[src/rtl/bfp_line_responder.sv]
// bfp_line_responder: gathers bfp write bursts into line writes and splits line reads into beats
module bfp_line_responder #(
  parameter int ADDR_WIDTH = 32,
  parameter int BEAT_WIDTH = 64,
  parameter int BEATS      = 4
) (
  input  logic                        clk,
  input  logic                        rst,
  input  logic [ADDR_WIDTH-1:0]       bfp_addr_i,
  input  logic                        bfp_read_i,
  input  logic                        bfp_write_i,
  input  logic [BEAT_WIDTH-1:0]       bfp_wdata_i,
  output logic                        bfp_ready_o,
  output logic [ADDR_WIDTH-1:0]       bfp_raddr_o,
  output logic [BEAT_WIDTH-1:0]       bfp_rdata_o,
  output logic                        bfp_rvalid_o,
  output logic [ADDR_WIDTH-1:0]       mem_addr_o,
  output logic                        mem_read_o,
  output logic                        mem_write_o,
  output logic [BEAT_WIDTH*BEATS-1:0] mem_wdata_o,
  input  logic [BEAT_WIDTH*BEATS-1:0] mem_rdata_i,
  input  logic                        mem_resp_i,
  output logic                        proto_err_o
);
  localparam int CW = $clog2(BEATS);
  localparam logic [CW-1:0] LAST = CW'(BEATS - 1);
  localparam logic [ADDR_WIDTH-1:0] OFF_MASK = ADDR_WIDTH'(BEAT_WIDTH * BEATS / 8 - 1);
  typedef enum logic [2:0] {IDLE, WGATHER, MWRITE, MREAD, RESP} state_t;
  state_t                      state_q, state_d;
  logic [CW-1:0]               cnt_q, cnt_d;
  logic [ADDR_WIDTH-1:0]       addr_q, addr_d;
  logic [BEAT_WIDTH*BEATS-1:0] line_q, line_d;
  logic                        err_q, err_d;
  always_ff @(posedge clk) begin
    if (rst) begin
      state_q <= IDLE;
      cnt_q   <= '0;
      addr_q  <= '0;
      line_q  <= '0;
      err_q   <= 1'b0;
    end else begin
      state_q <= state_d;
      cnt_q   <= cnt_d;
      addr_q  <= addr_d;
      line_q  <= line_d;
      err_q   <= err_d;
    end
  end
  always_comb begin
    state_d = state_q;
    cnt_d   = cnt_q;
    addr_d  = addr_q;
    line_d  = line_q;
    err_d   = err_q;
    case (state_q)
      IDLE: begin
        // a write beat wins over a simultaneous read; the read must be re-presented
        if (bfp_write_i) begin
          addr_d                   = bfp_addr_i & ~OFF_MASK;
          line_d[BEAT_WIDTH-1:0]   = bfp_wdata_i;
          cnt_d                    = CW'(1);
          state_d                  = WGATHER;
        end else if (bfp_read_i) begin
          addr_d  = bfp_addr_i & ~OFF_MASK;
          state_d = MREAD;
        end
      end
      WGATHER: begin
        if (bfp_write_i) begin
          line_d[BEAT_WIDTH*cnt_q +: BEAT_WIDTH] = bfp_wdata_i;
          cnt_d   = cnt_q + CW'(1);
          state_d = (cnt_q == LAST) ? MWRITE : WGATHER;
        end else begin
          err_d   = 1'b1;
          cnt_d   = '0;
          state_d = IDLE;
        end
      end
      MWRITE: state_d = mem_resp_i ? IDLE : MWRITE;
      MREAD: begin
        if (mem_resp_i) begin
          line_d  = mem_rdata_i;
          cnt_d   = '0;
          state_d = RESP;
        end
      end
      RESP: begin
        cnt_d   = cnt_q + CW'(1);
        state_d = (cnt_q == LAST) ? IDLE : RESP;
      end
      default: state_d = IDLE;
    endcase
  end
  assign bfp_ready_o  = state_q == IDLE;
  assign bfp_rvalid_o = state_q == RESP;
  assign bfp_rdata_o  = bfp_rvalid_o ? line_q[BEAT_WIDTH*cnt_q +: BEAT_WIDTH] : '0;
  assign bfp_raddr_o  = bfp_rvalid_o ? addr_q : '0;
  assign mem_addr_o   = addr_q;
  assign mem_read_o   = state_q == MREAD;
  assign mem_write_o  = state_q == MWRITE;
  assign mem_wdata_o  = line_q;
  assign proto_err_o  = err_q;
endmodule
[config.mk]
export PLATFORM = asap7
export DESIGN_NAME = bfp_line_responder
export DESIGN_NICKNAME = d
export VERILOG_FILES = /design/src/rtl/bfp_line_responder.sv
export SDC_FILE = /design/constraint.sdc
export NUM_CORES = 1
export LEC_CHECK = 0
export BUFFER_PORTS_ARGS = -buffer_cell BUFx2_ASAP7_75t_R
export CAP_MARGIN = 20
export CORE_ASPECT_RATIO = 0.7
export CORE_MARGIN = 1.2
export CORE_UTILIZATION = 35
export CORNER = TC
export DETAILED_ROUTE_END_ITERATION = 10
export GPL_TIMING_DRIVEN = 0
export PLACE_DENSITY = 0.6
export SYNTH_ARGS = -nofsm -noshare
export SYNTH_HDL_FRONTEND = slang
export SYNTH_SLANG_ARGS = --single-unit
[constraint.sdc]
# times in ps, capacitances in fF
create_clock -name clk -period 440 [get_ports clk]
set_input_delay 22 -clock clk [delete_from_list [all_inputs] [get_ports clk]]
set_output_delay 22 -clock clk [all_outputs]
set_load 0.5 [all_outputs]
**Word level (Yosys, flattened, before mapping)**

Cells that the tools add are included.

- Register bits after elaboration: 294
- Latch bits: 0
- RAM bits: 0
- Memory bits (read-only): 0
- Bits of input ports: 357
- Output and inout bits: 389
- Logic and storage cells: 54
- Memories kept: 0

- Add/subtract/negate cells: 2
- Multiply operators: 0
- Divide/modulo/power cells: 0
- Magnitude comparators: 0
- Eq/ne operators: 9
- Shift-type cells: 3
- Muxes and demuxes: 22
- Bitwise logic cells: 1
- Reduce and logical (&&, ||, !) cells: 11

Operators with widths:

| kind | number |
|---|---|
| 256-bit 2-to-1 mux | 2 |
| 192-bit one-hot mux with 2 select lines | 1 |
| 256-bit bitwise mux | 1 |
| 64-bit by 34-bit variable shift with 256-bit output (first input constant) | 1 |
| 256-bit by 9-bit variable part select with 64-bit output | 1 |
| 64-bit by 34-bit variable part select with 256-bit output | 1 |
| 64-bit one-hot mux with 3 select lines | 1 |
| 64-bit 2-to-1 mux | 2 |
| 32-bit 2-to-1 mux | 3 |
| 8-bit negation with 34-bit output | 1 |
| 3-bit one-hot mux with 5 select lines | 1 |
| 2-bit 2-to-1 mux | 6 |
| 3-bit 2-to-1 mux | 4 |
| 2-bit one-hot mux with 4 select lines | 1 |
| 3-bit by 2-bit equality test with 1-bit output (second input constant) | 2 |
| 2-bit AND reduction | 3 |
| 3-bit AND reduction | 2 |
| 2-bit inequality test (second input constant) | 2 |
| 4-bit AND reduction | 1 |
| 2-bit nonzero test | 2 |
| 4-bit nonzero test | 1 |
| 3-bit by 1-bit equality test with 1-bit output (second input constant) | 1 |
| 3-bit equality test (second input constant) | 1 |
| 3-bit logical NOT | 1 |
| 6 further kinds | 6 |

**Longest topological paths before layout**

Gate-level depths: netlist of run 1.

- Depth in word-level cells: 5
- Mapped depth: 8
- Mapped depth without buffers: 4

**Least setup slack after synthesis of run 1**

Ideal clock, no wire load.

- Kind: register to output
- Start: reg cnt_q[0]
- End: out bfp_rdata_o[38]
- Data arrival time: 224.8 ps
- Required time: 418.0 ps
- Path slack: 193.2 ps
- Cell stages (with the launch flop): 7
- Path buffers: 3
- Cells stage by stage: DFFHQNx1 -> BUFx3 -> BUFx2 -> BUFx3 -> NAND2x1 -> OA211x2 -> OA21x2

- Word-level cells in the longest chain between the ends: 2

RTL lines:

| element | RTL line | text |
|---|---|---|
| start: declaration | 30 | `logic [CW-1:0] cnt_q, cnt_d;` |
| start signal: assignment | 43 | `cnt_q <= cnt_d;` |
| 256-bit by 9-bit variable part select with 64-bit output | 96 | `assign bfp_rdata_o = bfp_rvalid_o ? line_q[BEAT_WIDTH*cnt_q +: BEAT_WIDTH] : '0;` |
| 64-bit 2-to-1 mux | 96 |  |
| end: declaration | 15 | `output logic [BEAT_WIDTH-1:0] bfp_rdata_o,` |

Every way passes these cells.

**Worst setup path after layout of run 1**

- Start: reg state_q[0]
- End: out bfp_rdata_o[23]

- Word-level cells in the longest chain between the ends: 2

RTL lines:

| element | RTL line | text |
|---|---|---|
| start: declaration | 29 | `state_t state_q, state_d;` |
| start signal: assignment | 42 | `state_q <= state_d;` |
| 3-bit equality test | 95 | `assign bfp_rvalid_o = state_q == RESP;` |
| 64-bit 2-to-1 mux | 96 |  |

Every way passes these cells.

==> results.tsv, run 1 <==
metric	value	unit
run status	finished clean	
Slew @ Worst Pin	178	ps
Final Hold Vio Count	0	
post-DR wirelength/cell	3.21	um
Ant. Diodes	0	
Worst EP arrival	408	ps
Synth top area share	29.2	%
CTS Buf Count	18	
min-delay src	mem_resp_i	
cell area after layout	425	um^2
largest cells by area after synthesis	DFFHQNx1 29%, AOI221x1 14%, OAI21x1 7.7%	
Total Routed Length	13300	um
Leakage	0.425	uW
die height	26.4	um
unrepaired setup endpoints after global routing	false	
Hold EP	state_q[2]	
Starting Density	35.5	%
Vias	32900	
pre-CTS setup slack	95.3	ps
Mapped Area	289	um^2
warnings from Yosys	1	
Crit Path Max Fanout	10	
Die Span X	36.7	um
clock-pin slew on the worst setup and hold paths	18	ps
GRT Total Usage	15.3	%
required time worst endpoint	418	ps
clk sinks	289	
# nets final	4281	
maximum vdd drop	2970	uV
setup TNS	0	ps
Worst setup EP type	output pin	
register-to-register path setup slack	88	ps
first-pass detailed-route iteration total	4	
Hold Path Class	in -> reg	
max-cap viol count	0	
Worst Hold Depth	4	
Syn Inst Count	2226	
number of instances in the placed design	3184	
initial drt markers	586	
Min Clock Period, post-route	430	ps
Placer Congestion	0.650	
gr ovfl total	0	
period utilization	97.8	%
Slew Limit Fails	0	
fmax	2320	MHz
most frequent cells in the layout	1883 x BUFx2, 289 x DFFHQNx1, 288 x INVx1	
reg-to-reg startpoint	state_q[0]	
final setup skew	8.48	ps
worst-case reg-to-reg path depth	8	
share of layout cells above drive strength 1	57.5	%
Buffers on Ports	728	
DR DRC count	0	
Max Root-Sink Buffers	3	
first-pass GRT wire length	18200	um
type of the worst setup path	reg -> out	
ANT nets after route	0	
Synth area leader	DFFHQNx1	
io pins	746	
dpl hpwl	10100	um
Total Power	2700	uW
Power Density	6340	nW/um^2
Layout area overhead	47.2	%
largest net degree at the start of global routing	23	
CTS tree	done	
CTS H-tree depth	1	
Rel. slew slack	44.4	%
Seq cells post-synth	289	
sequential share of the synthesized area	29.2	%
Placement Cell Area	349	um^2
setup ws final	9.74	ps
Distinct cells, synth	33	
non-filler cells, final	4157	
Core ar.	815	um^2
DR vias/cell	7.91	
# setup viols final	0	
Root Buffer Master	BUFx8	
commonest non-fill, non-tap cell in the layout	BUFx2	
Startpoint Class	flip-flop	
die area	972	um^2
Reg2Reg Capture Point	mem_wdata_o[59]	
synthesized area per cell	0.130	um^2
num rows	88	
Worst-Skew Late Latency	90	ps
vias in the first global route	28200	
## power by group
group | leakage [uW] | switching, uW | internal [uW]
logic | 0.349 | 577 | 513
clock network | 0.0119 | 302 | 364
registers | 0.0641 | 58.8 | 882
total | 0.425 | 938 | 1760
## per-stage QoR
stage | hold slack (ps) | utilization, %
final | 7.28 | 52.2
after global routing | 1.74 | 52.2
after CTS | -19.7 | 49.6
after detailed placement | 47.7 | 42.8
after global placement | 47.5 | 42.8
after floorplan | 27.5 | -
## layer usage
metal,track usage (%),wire (um)
M7,0,0
M6,0.0189,1
M5,4.48,713
M4,6.42,1870
M3,29.0,5930
M2,35.2,4820
## critical path, stage by stage (launching register included)
cell and delay, ps:
DFFHQNx1 69, BUFx2 56, AND3x1 44, BUFx3 43
BUFx2 47, OA21x2 31, BUFx2 19
## logic make-up after synthesis
family / synth area share, %
AND/OR/NAND/NOR: 19.1
AO/OA/AOI/OAI: 37.2
flip-flops: 29.2
buffers and inverters: 14.5
other: 0.0151
## worst max path at each step
stage | slack [ps] | end | start | cells past startpoint
3_5_place_dp | 95 | bfp_rdata_o[16] | state_q[0] | 6
4_1_cts | 2 | bfp_rdata_o[55] | cnt_q[0] | 7
2_1_floorplan | 193 | bfp_rdata_o[38] | cnt_q[0] | 6
3_3_place_gp | 97 | bfp_rdata_o[16] | state_q[0] | 6
6_report | 10 | bfp_rdata_o[23] | state_q[0] | 6
5_1_grt | 2 | bfp_rdata_o[23] | state_q[0] | 6
## synthesized netlist by cell type (all sizes together)
| cell type | instances |
|---|---|
| OR2 | 2 |
| NOR2 | 1 |
| AOI221 | 192 |
| OAI21 | 192 |
| OAI22 | 66 |
| AO21 | 4 |
| AND4 | 1 |
| AO31 | 2 |
| AO32 | 1 |
| AND2 | 34 |
| NAND2 | 162 |
| AOI21 | 3 |
| OR4 | 194 |
| BUF | 297 |
| AOI22 | 64 |
| INV | 292 |
| OA211 | 155 |
| OR3 | 194 |
| NAND3 | 1 |
| AO33 | 1 |
| DFFHQN | 289 |
| OA21 | 66 |
| AND3 | 7 |
| TIELO | 1 |
| AO221 | 5 |
## final cells by class
class,instances,area [um^2]
multi-input cells,1347,163
repair buffers,1669,122
tie cells,10,0.437
fillers,4320,389
well taps,221,6.44
clock buffers,31,7.73
plain buffers,297,29.1
clock inverters,1,0.0729
inverters,292,12.9
flip-flops and latches,289,84.3
## state kept, by name, summed over array words and instances, names as in the netlist
signal,cells
state_q,3
mem_addr_o,27
mem_wdata_o,256
proto_err_o,1
cnt_q,2
## what timing repair did
action                                 in CTS  in global routing
resized for setup                           1                  1
hold buffers                              646                295
setup buffers                               0                  0
pin swaps                                   0                  0
endpoints found under the hold margin     289                155
setup endpoints to repair                  17                 21
(Power assumes the default switching activity.)
==> inputs of run 2 (changes only) <==
Settings changed: BUFFER_PORTS_ARGS -buffer_cell BUFx2_ASAP7_75t_R to -buffer_cell BUFx4_ASAP7_75t_R, CORE_ASPECT_RATIO 0.7 to 2.
==> results.tsv, run 2 (same netlist as run 1, synthesis figures left out) <==
metric	value	unit
DR vias/cell	7.50	
period utilization	97.5	%
num rows	149	
CP max-delay cell	DFFHQNx1	
Root Buffer Master	BUFx8	
clock-pin slew on the worst setup and hold paths	22	ps
Die Span X	22.7	um
unrepaired setup endpoints after global routing	false	
final setup skew	10.0	ps
Leakage	0.474	uW
Sw Ratio	35.0	%
initial drt markers	448	
CTS H-tree depth	1	
Final Hold Vio Count	0	
Worst-Skew Late Latency	93	ps
first-pass detailed-route iteration total	4	
max-cap viol count	0	
Core ar.	815	um^2
Crit Path Max Fanout	10	
Startpoint Class	flip-flop	
type of the worst setup path	reg -> out	
most frequent cells in the layout	1123 x BUFx2, 728 x BUFx4, 289 x DFFHQNx1	
Vias	31500	
# nets final	4251	
cell area after layout	446	um^2
Placer Congestion	0.605	
Ant. Diodes	0	
fmax	2330	MHz
Slew @ Worst Pin	144	ps
vias in the first global route	28600	
clk sinks	289	
largest net degree at the start of global routing	25	
first-pass GRT wire length	18600	um
Largest register FFs	256	
io pins	746	
Int Power	1760	uW
Total Routed Length	13700	um
post-DR wirelength/cell	3.26	um
Rel. slew slack	55.1	%
GRT Total Usage	15.8	%
Worst Path Buf+Inv	4	
top sig layer	M5	
Hold Path Class	in -> reg	
combinational power share	42.7	%
Max Root-Sink Buffers	3	
DR DRC count	0	
Power Density	6060	nW/um^2
Buffers on Ports	728	
required time worst endpoint	418	ps
die area	978	um^2
register-to-register path setup slack	103	ps
Slew Limit Fails	0	
Min Clock Period, post-route	429	ps
Worst EP arrival	407	ps
end-of-flow core utilization	54.7	%
run status	finished clean	
setup ws final	11.1	ps
fillcell total	4331	
crit-path cells	BUFx3, BUFx3, BUFx3, NAND2x1, OA211x2, OA21x2, BUFx4	
setup TNS	0	ps
cell mode on critical path	BUFx3	
clock power share	22.6	%
wire length on M3	7250	um
maximum vdd drop	3200	uV
CTS tree	done	
CTS Buf Count	17	
Worst path top cell family by delay	buffers and inverters	
dpl hpwl	10600	um
number of instances in the placed design	3261	
largest stage delay on the critical path	71	ps
commonest non-fill, non-tap cell in the layout	BUFx2	
WL M2	4370	um
die height	43.0	um
pre-CTS setup slack	94.1	ps
M4 Wirelength	1520	um
Layout area overhead	54.3	%
share of layout cells above drive strength 1	57.2	%
ANT nets after route	0	
P_sw	945	uW
gr ovfl total	0	
Worst setup EP type	output pin	
sequential share of power	34.8	%
# setup viols final	0	
non-filler cells, final	4202	
Starting Density	35.5	%
Placement Cell Area	372	um^2
==> run 2: cell count changes in the layout (fill, tap and decap cells not counted), sizes merged <==
| cell | delta |
|---|---|
| INV | +3 |
| BUF | -36 |
| CKINVDC | +1 |
==> run 2: layer usage <==
metal / up-vias / GRT usage (%)
M3: 2529 / 36.3
M6: 0 / 0
M2: 17100 / 30.1
M1: 11500 / -
M4: 398 / 5.89
M5: 0 / 3.81
M7: - / 0
==> run 2: worst paths after layout <==
check | startpoint | endpoint | depth (start not counted)
worst max-delay path | cnt_q[0] | bfp_rdata_o[54] | 7
worst min-delay path | rst | mem_wdata_o[84] | 3
worst max register to register | state_q[0] | mem_wdata_o[45] | 8
worst min register to register | mem_wdata_o[78] | mem_wdata_o[78] | 1
==> run 2: worst reg2reg max path, stage delays in order (launching register included) <==
cell      delay (ps)
DFFHQNx1          72
BUFx3             42
OR3x1             25
BUFx3             37
BUFx2             56
AOI22x1           29
BUFx2             24
OAI22x1           14
BUFx2             22
==> run 2: cell type report <==
class,instances,area (um^2),share of cell area (%)
Buffer,297,29.2,6.55
Clock buffer,24,6.15,1.38
Clock inverter,5,0.744,0.167
Inverter,292,12.9,2.88
Multi-Input combinational cell,1347,163,36.5
Sequential cell,289,84.3,18.9
Tap cell,298,8.69,1.95
Tie cell,10,0.437,0.0981
Timing Repair Buffer,1640,141,31.6
==> run 2: power groups by stage <==
stage                     logic [uW]  registers (uW)  clock network (uW)
after global routing            1190             941                 629
final                           1150             939                 610
after global placement           952             966                   0
after detailed placement         957             967                   0
after floorplan                  611             958                   0
after CTS                       1090             940                 607
==> run 2: timing repair <==
action | CTS | global route
setup endpoints to repair | 63 | 50
hold buffers | 660 | 252
hold endpoints to repair | 289 | 153
setup buffers | 0 | 0
resized for setup | 3 | 5
==> run 2: per-stage QoR <==
step / hold slack, ps / total power (uW)
2_1_floorplan: 27.5 / 1570
3_3_place_gp: 54.0 / 1920
4_1_cts: -16.9 / 2640
3_5_place_dp: 54.2 / 1920
6_report: 1.73 / 2700
5_1_grt: 0.170 / 2760
==> inputs of run 3 (changes only) <==
==> constraint.sdc (replaced) <==
# times in ps, capacitances in fF
create_clock -name clk -period 440 [get_ports clk]
set_input_delay 88 -clock clk [delete_from_list [all_inputs] [get_ports clk]]
set_output_delay 88 -clock clk [all_outputs]
set_load 0.5 [all_outputs]
==> results.tsv, run 3 (same netlist as run 1, synthesis figures left out) <==
metric	value	unit
io pins	746	
worst-case reg-to-reg path depth	9	
DR DRC count	0	
min-delay src	mem_rdata_i[0]	
most frequent cells in the layout	696 x BUFx4, 289 x DFFHQNx1, 288 x INVx1	
cell area after layout	390	um^2
final setup skew	10.7	ps
required time worst endpoint	352	ps
register-to-register path setup slack	97	ps
Root Buffer Master	BUFx8	
Int Power	1680	uW
Rel. slew slack	55.4	%
P_sw	911	uW
Final Hold Vio Count	0	
GRT Total Usage	15.6	%
Max Root-Sink Buffers	3	
Hold Path Class	in -> reg	
period utilization	101	%
worst setup path startpoint	cnt_q[0]	
CTS tree	done	
ANT nets after route	0	
Worst setup EP type	output pin	
max-cap viol count	0	
setup ws final	-2.79	ps
Layout area overhead	35.1	%
maximum vdd drop	3040	uV
vias in the first global route	25100	
Buffers on Ports	728	
Worst Hold Depth	3	
Crit Path Max Fanout	7	
reg-to-reg startpoint	cnt_q[0]	
Vias	27400	
setup TNS	-5.82	ps
sequential share of power	36.2	%
Min Clock Period, post-route	443	ps
Startpoint Class	flip-flop	
clock power share	23.4	%
dpl hpwl	10600	um
commonest non-fill, non-tap cell in the layout	BUFx4	
type of the worst setup path	reg -> out	
die height	43.0	um
end-of-flow core utilization	47.9	%
CTS H-tree depth	1	
Worst path top cell family by delay	buffers and inverters	
FF/Latch Area	84.3	um^2
fillcell total	4316	
CP max-delay cell	DFFHQNx1	
area of the multi-input gates	164	um^2
gr ovfl total	0	
Power Density	6640	nW/um^2
largest net degree at the start of global routing	25	
crit-path cells	BUFx6f, BUFx12f, BUFx12f, OA211x2, OA21x2, BUFx6f	
die area	978	um^2
Sw Ratio	35.2	%
clk sinks	289	
initial drt markers	409	
Worst Path Buf+Inv	4	
DR vias/cell	8.26	
Placement Cell Area	372	um^2
largest stage delay on the critical path	65	ps
clock-pin slew on the worst setup and hold paths	20	ps
Hold-fix buffers, CTS	0	
CTS Buf Count	17	
# setup viols final	5	
Critical Path Stages	6	
Worst EP arrival	355	ps
# nets final	3368	
WHS	21.9	ps
first-pass GRT wire length	18000	um
Placer Congestion	0.605	
share of layout cells above drive strength 1	45.2	%
Starting Density	35.5	%
Slew Limit Fails	0	
Leakage	0.424	uW
Ant. Diodes	0	
run status	finished with violations	
Worst-Skew Late Latency	93	ps
failing checks	negative setup slack	
first-pass detailed-route iteration total	4	
post-DR wirelength/cell	4.00	um
combinational power share	40.3	%
Slew @ Worst Pin	143	ps
unrepaired setup endpoints after global routing	true	
fmax	2260	MHz
Core ar.	815	um^2
num rows	149	
Largest register FFs	256	
Die Span X	22.7	um
Total Routed Length	13300	um
-- run 3: cell types whose count changed in the layout (fill, tap and decap cells not counted), sizes merged --
| cell | delta |
|---|---|
| BUF | -883 |
-- run 3: cell type report --
class                           count  share of cell area, %
Multi-Input combinational cell   1347                   42.0
Timing Repair Buffer              762                   20.6
Buffer                            292                   8.48
Tie cell                           10                  0.112
Clock inverter                      5                  0.190
Sequential cell                   289                   21.6
Tap cell                          298                   2.23
Inverter                          292                   3.30
Clock buffer                       24                   1.58
-- run 3: power groups by stage --
stage	sequential, uW	combinational [uW]	clock (uW)
CTS	940	1030	607
global placement	966	952	0
finish	939	1050	607
global route	941	1080	629
floorplan	958	611	0
detailed placement	967	957	0
-- run 3: path summary, 6_finish.rpt --
| check | end |
|---|---|
| worst max-delay path | bfp_rdata_o[13] |
| worst min register to register | mem_wdata_o[30] |
| worst max register to register | mem_wdata_o[28] |
| worst min-delay path | mem_wdata_o[0] |
-- run 3: through the flow --
| stage | power (uW) | setup WS (ps) | cells |
|---|---|---|---|
| 2_1_floorplan | 1570 | 127 | 2235 |
| 3_3_place_gp | 1920 | 27.3 | 3261 |
| 3_5_place_dp | 1920 | 28.1 | 3261 |
| 4_1_cts | 2580 | -8.49 | 3315 |
| 5_1_grt | 2650 | -13.9 | 3319 |
| 6_report | 2590 | -2.79 | 3319 |
-- run 3: worst min-delay path: stages --
cell and delay [ps]:
BUFx4 22, AOI22x1 11, OAI22x1 9
-- run 3: timing repair --
item,4_1_cts,5_1_grt
hold endpoints to repair,0,0
endpoints found under the setup margin,93,90
setup buffers,18,5
cloned,9,2
pin swaps,40,55
gates resized for setup,193,58
-- run 3: layer usage --
metal | GRT usage, % | part of all wire, % | up-vias | wire length, um
M1 | - | - | 9684 | -
M2 | 29.3 | 32 | 15100 | 4190
M6 | 0 | 0 | 2 | 0
M4 | 6.55 | 12 | 402 | 1610
M7 | 0 | 0 | - | 0
M5 | 4.73 | 4.9 | 4 | 656
M3 | 34.6 | 51 | 2261 | 6830
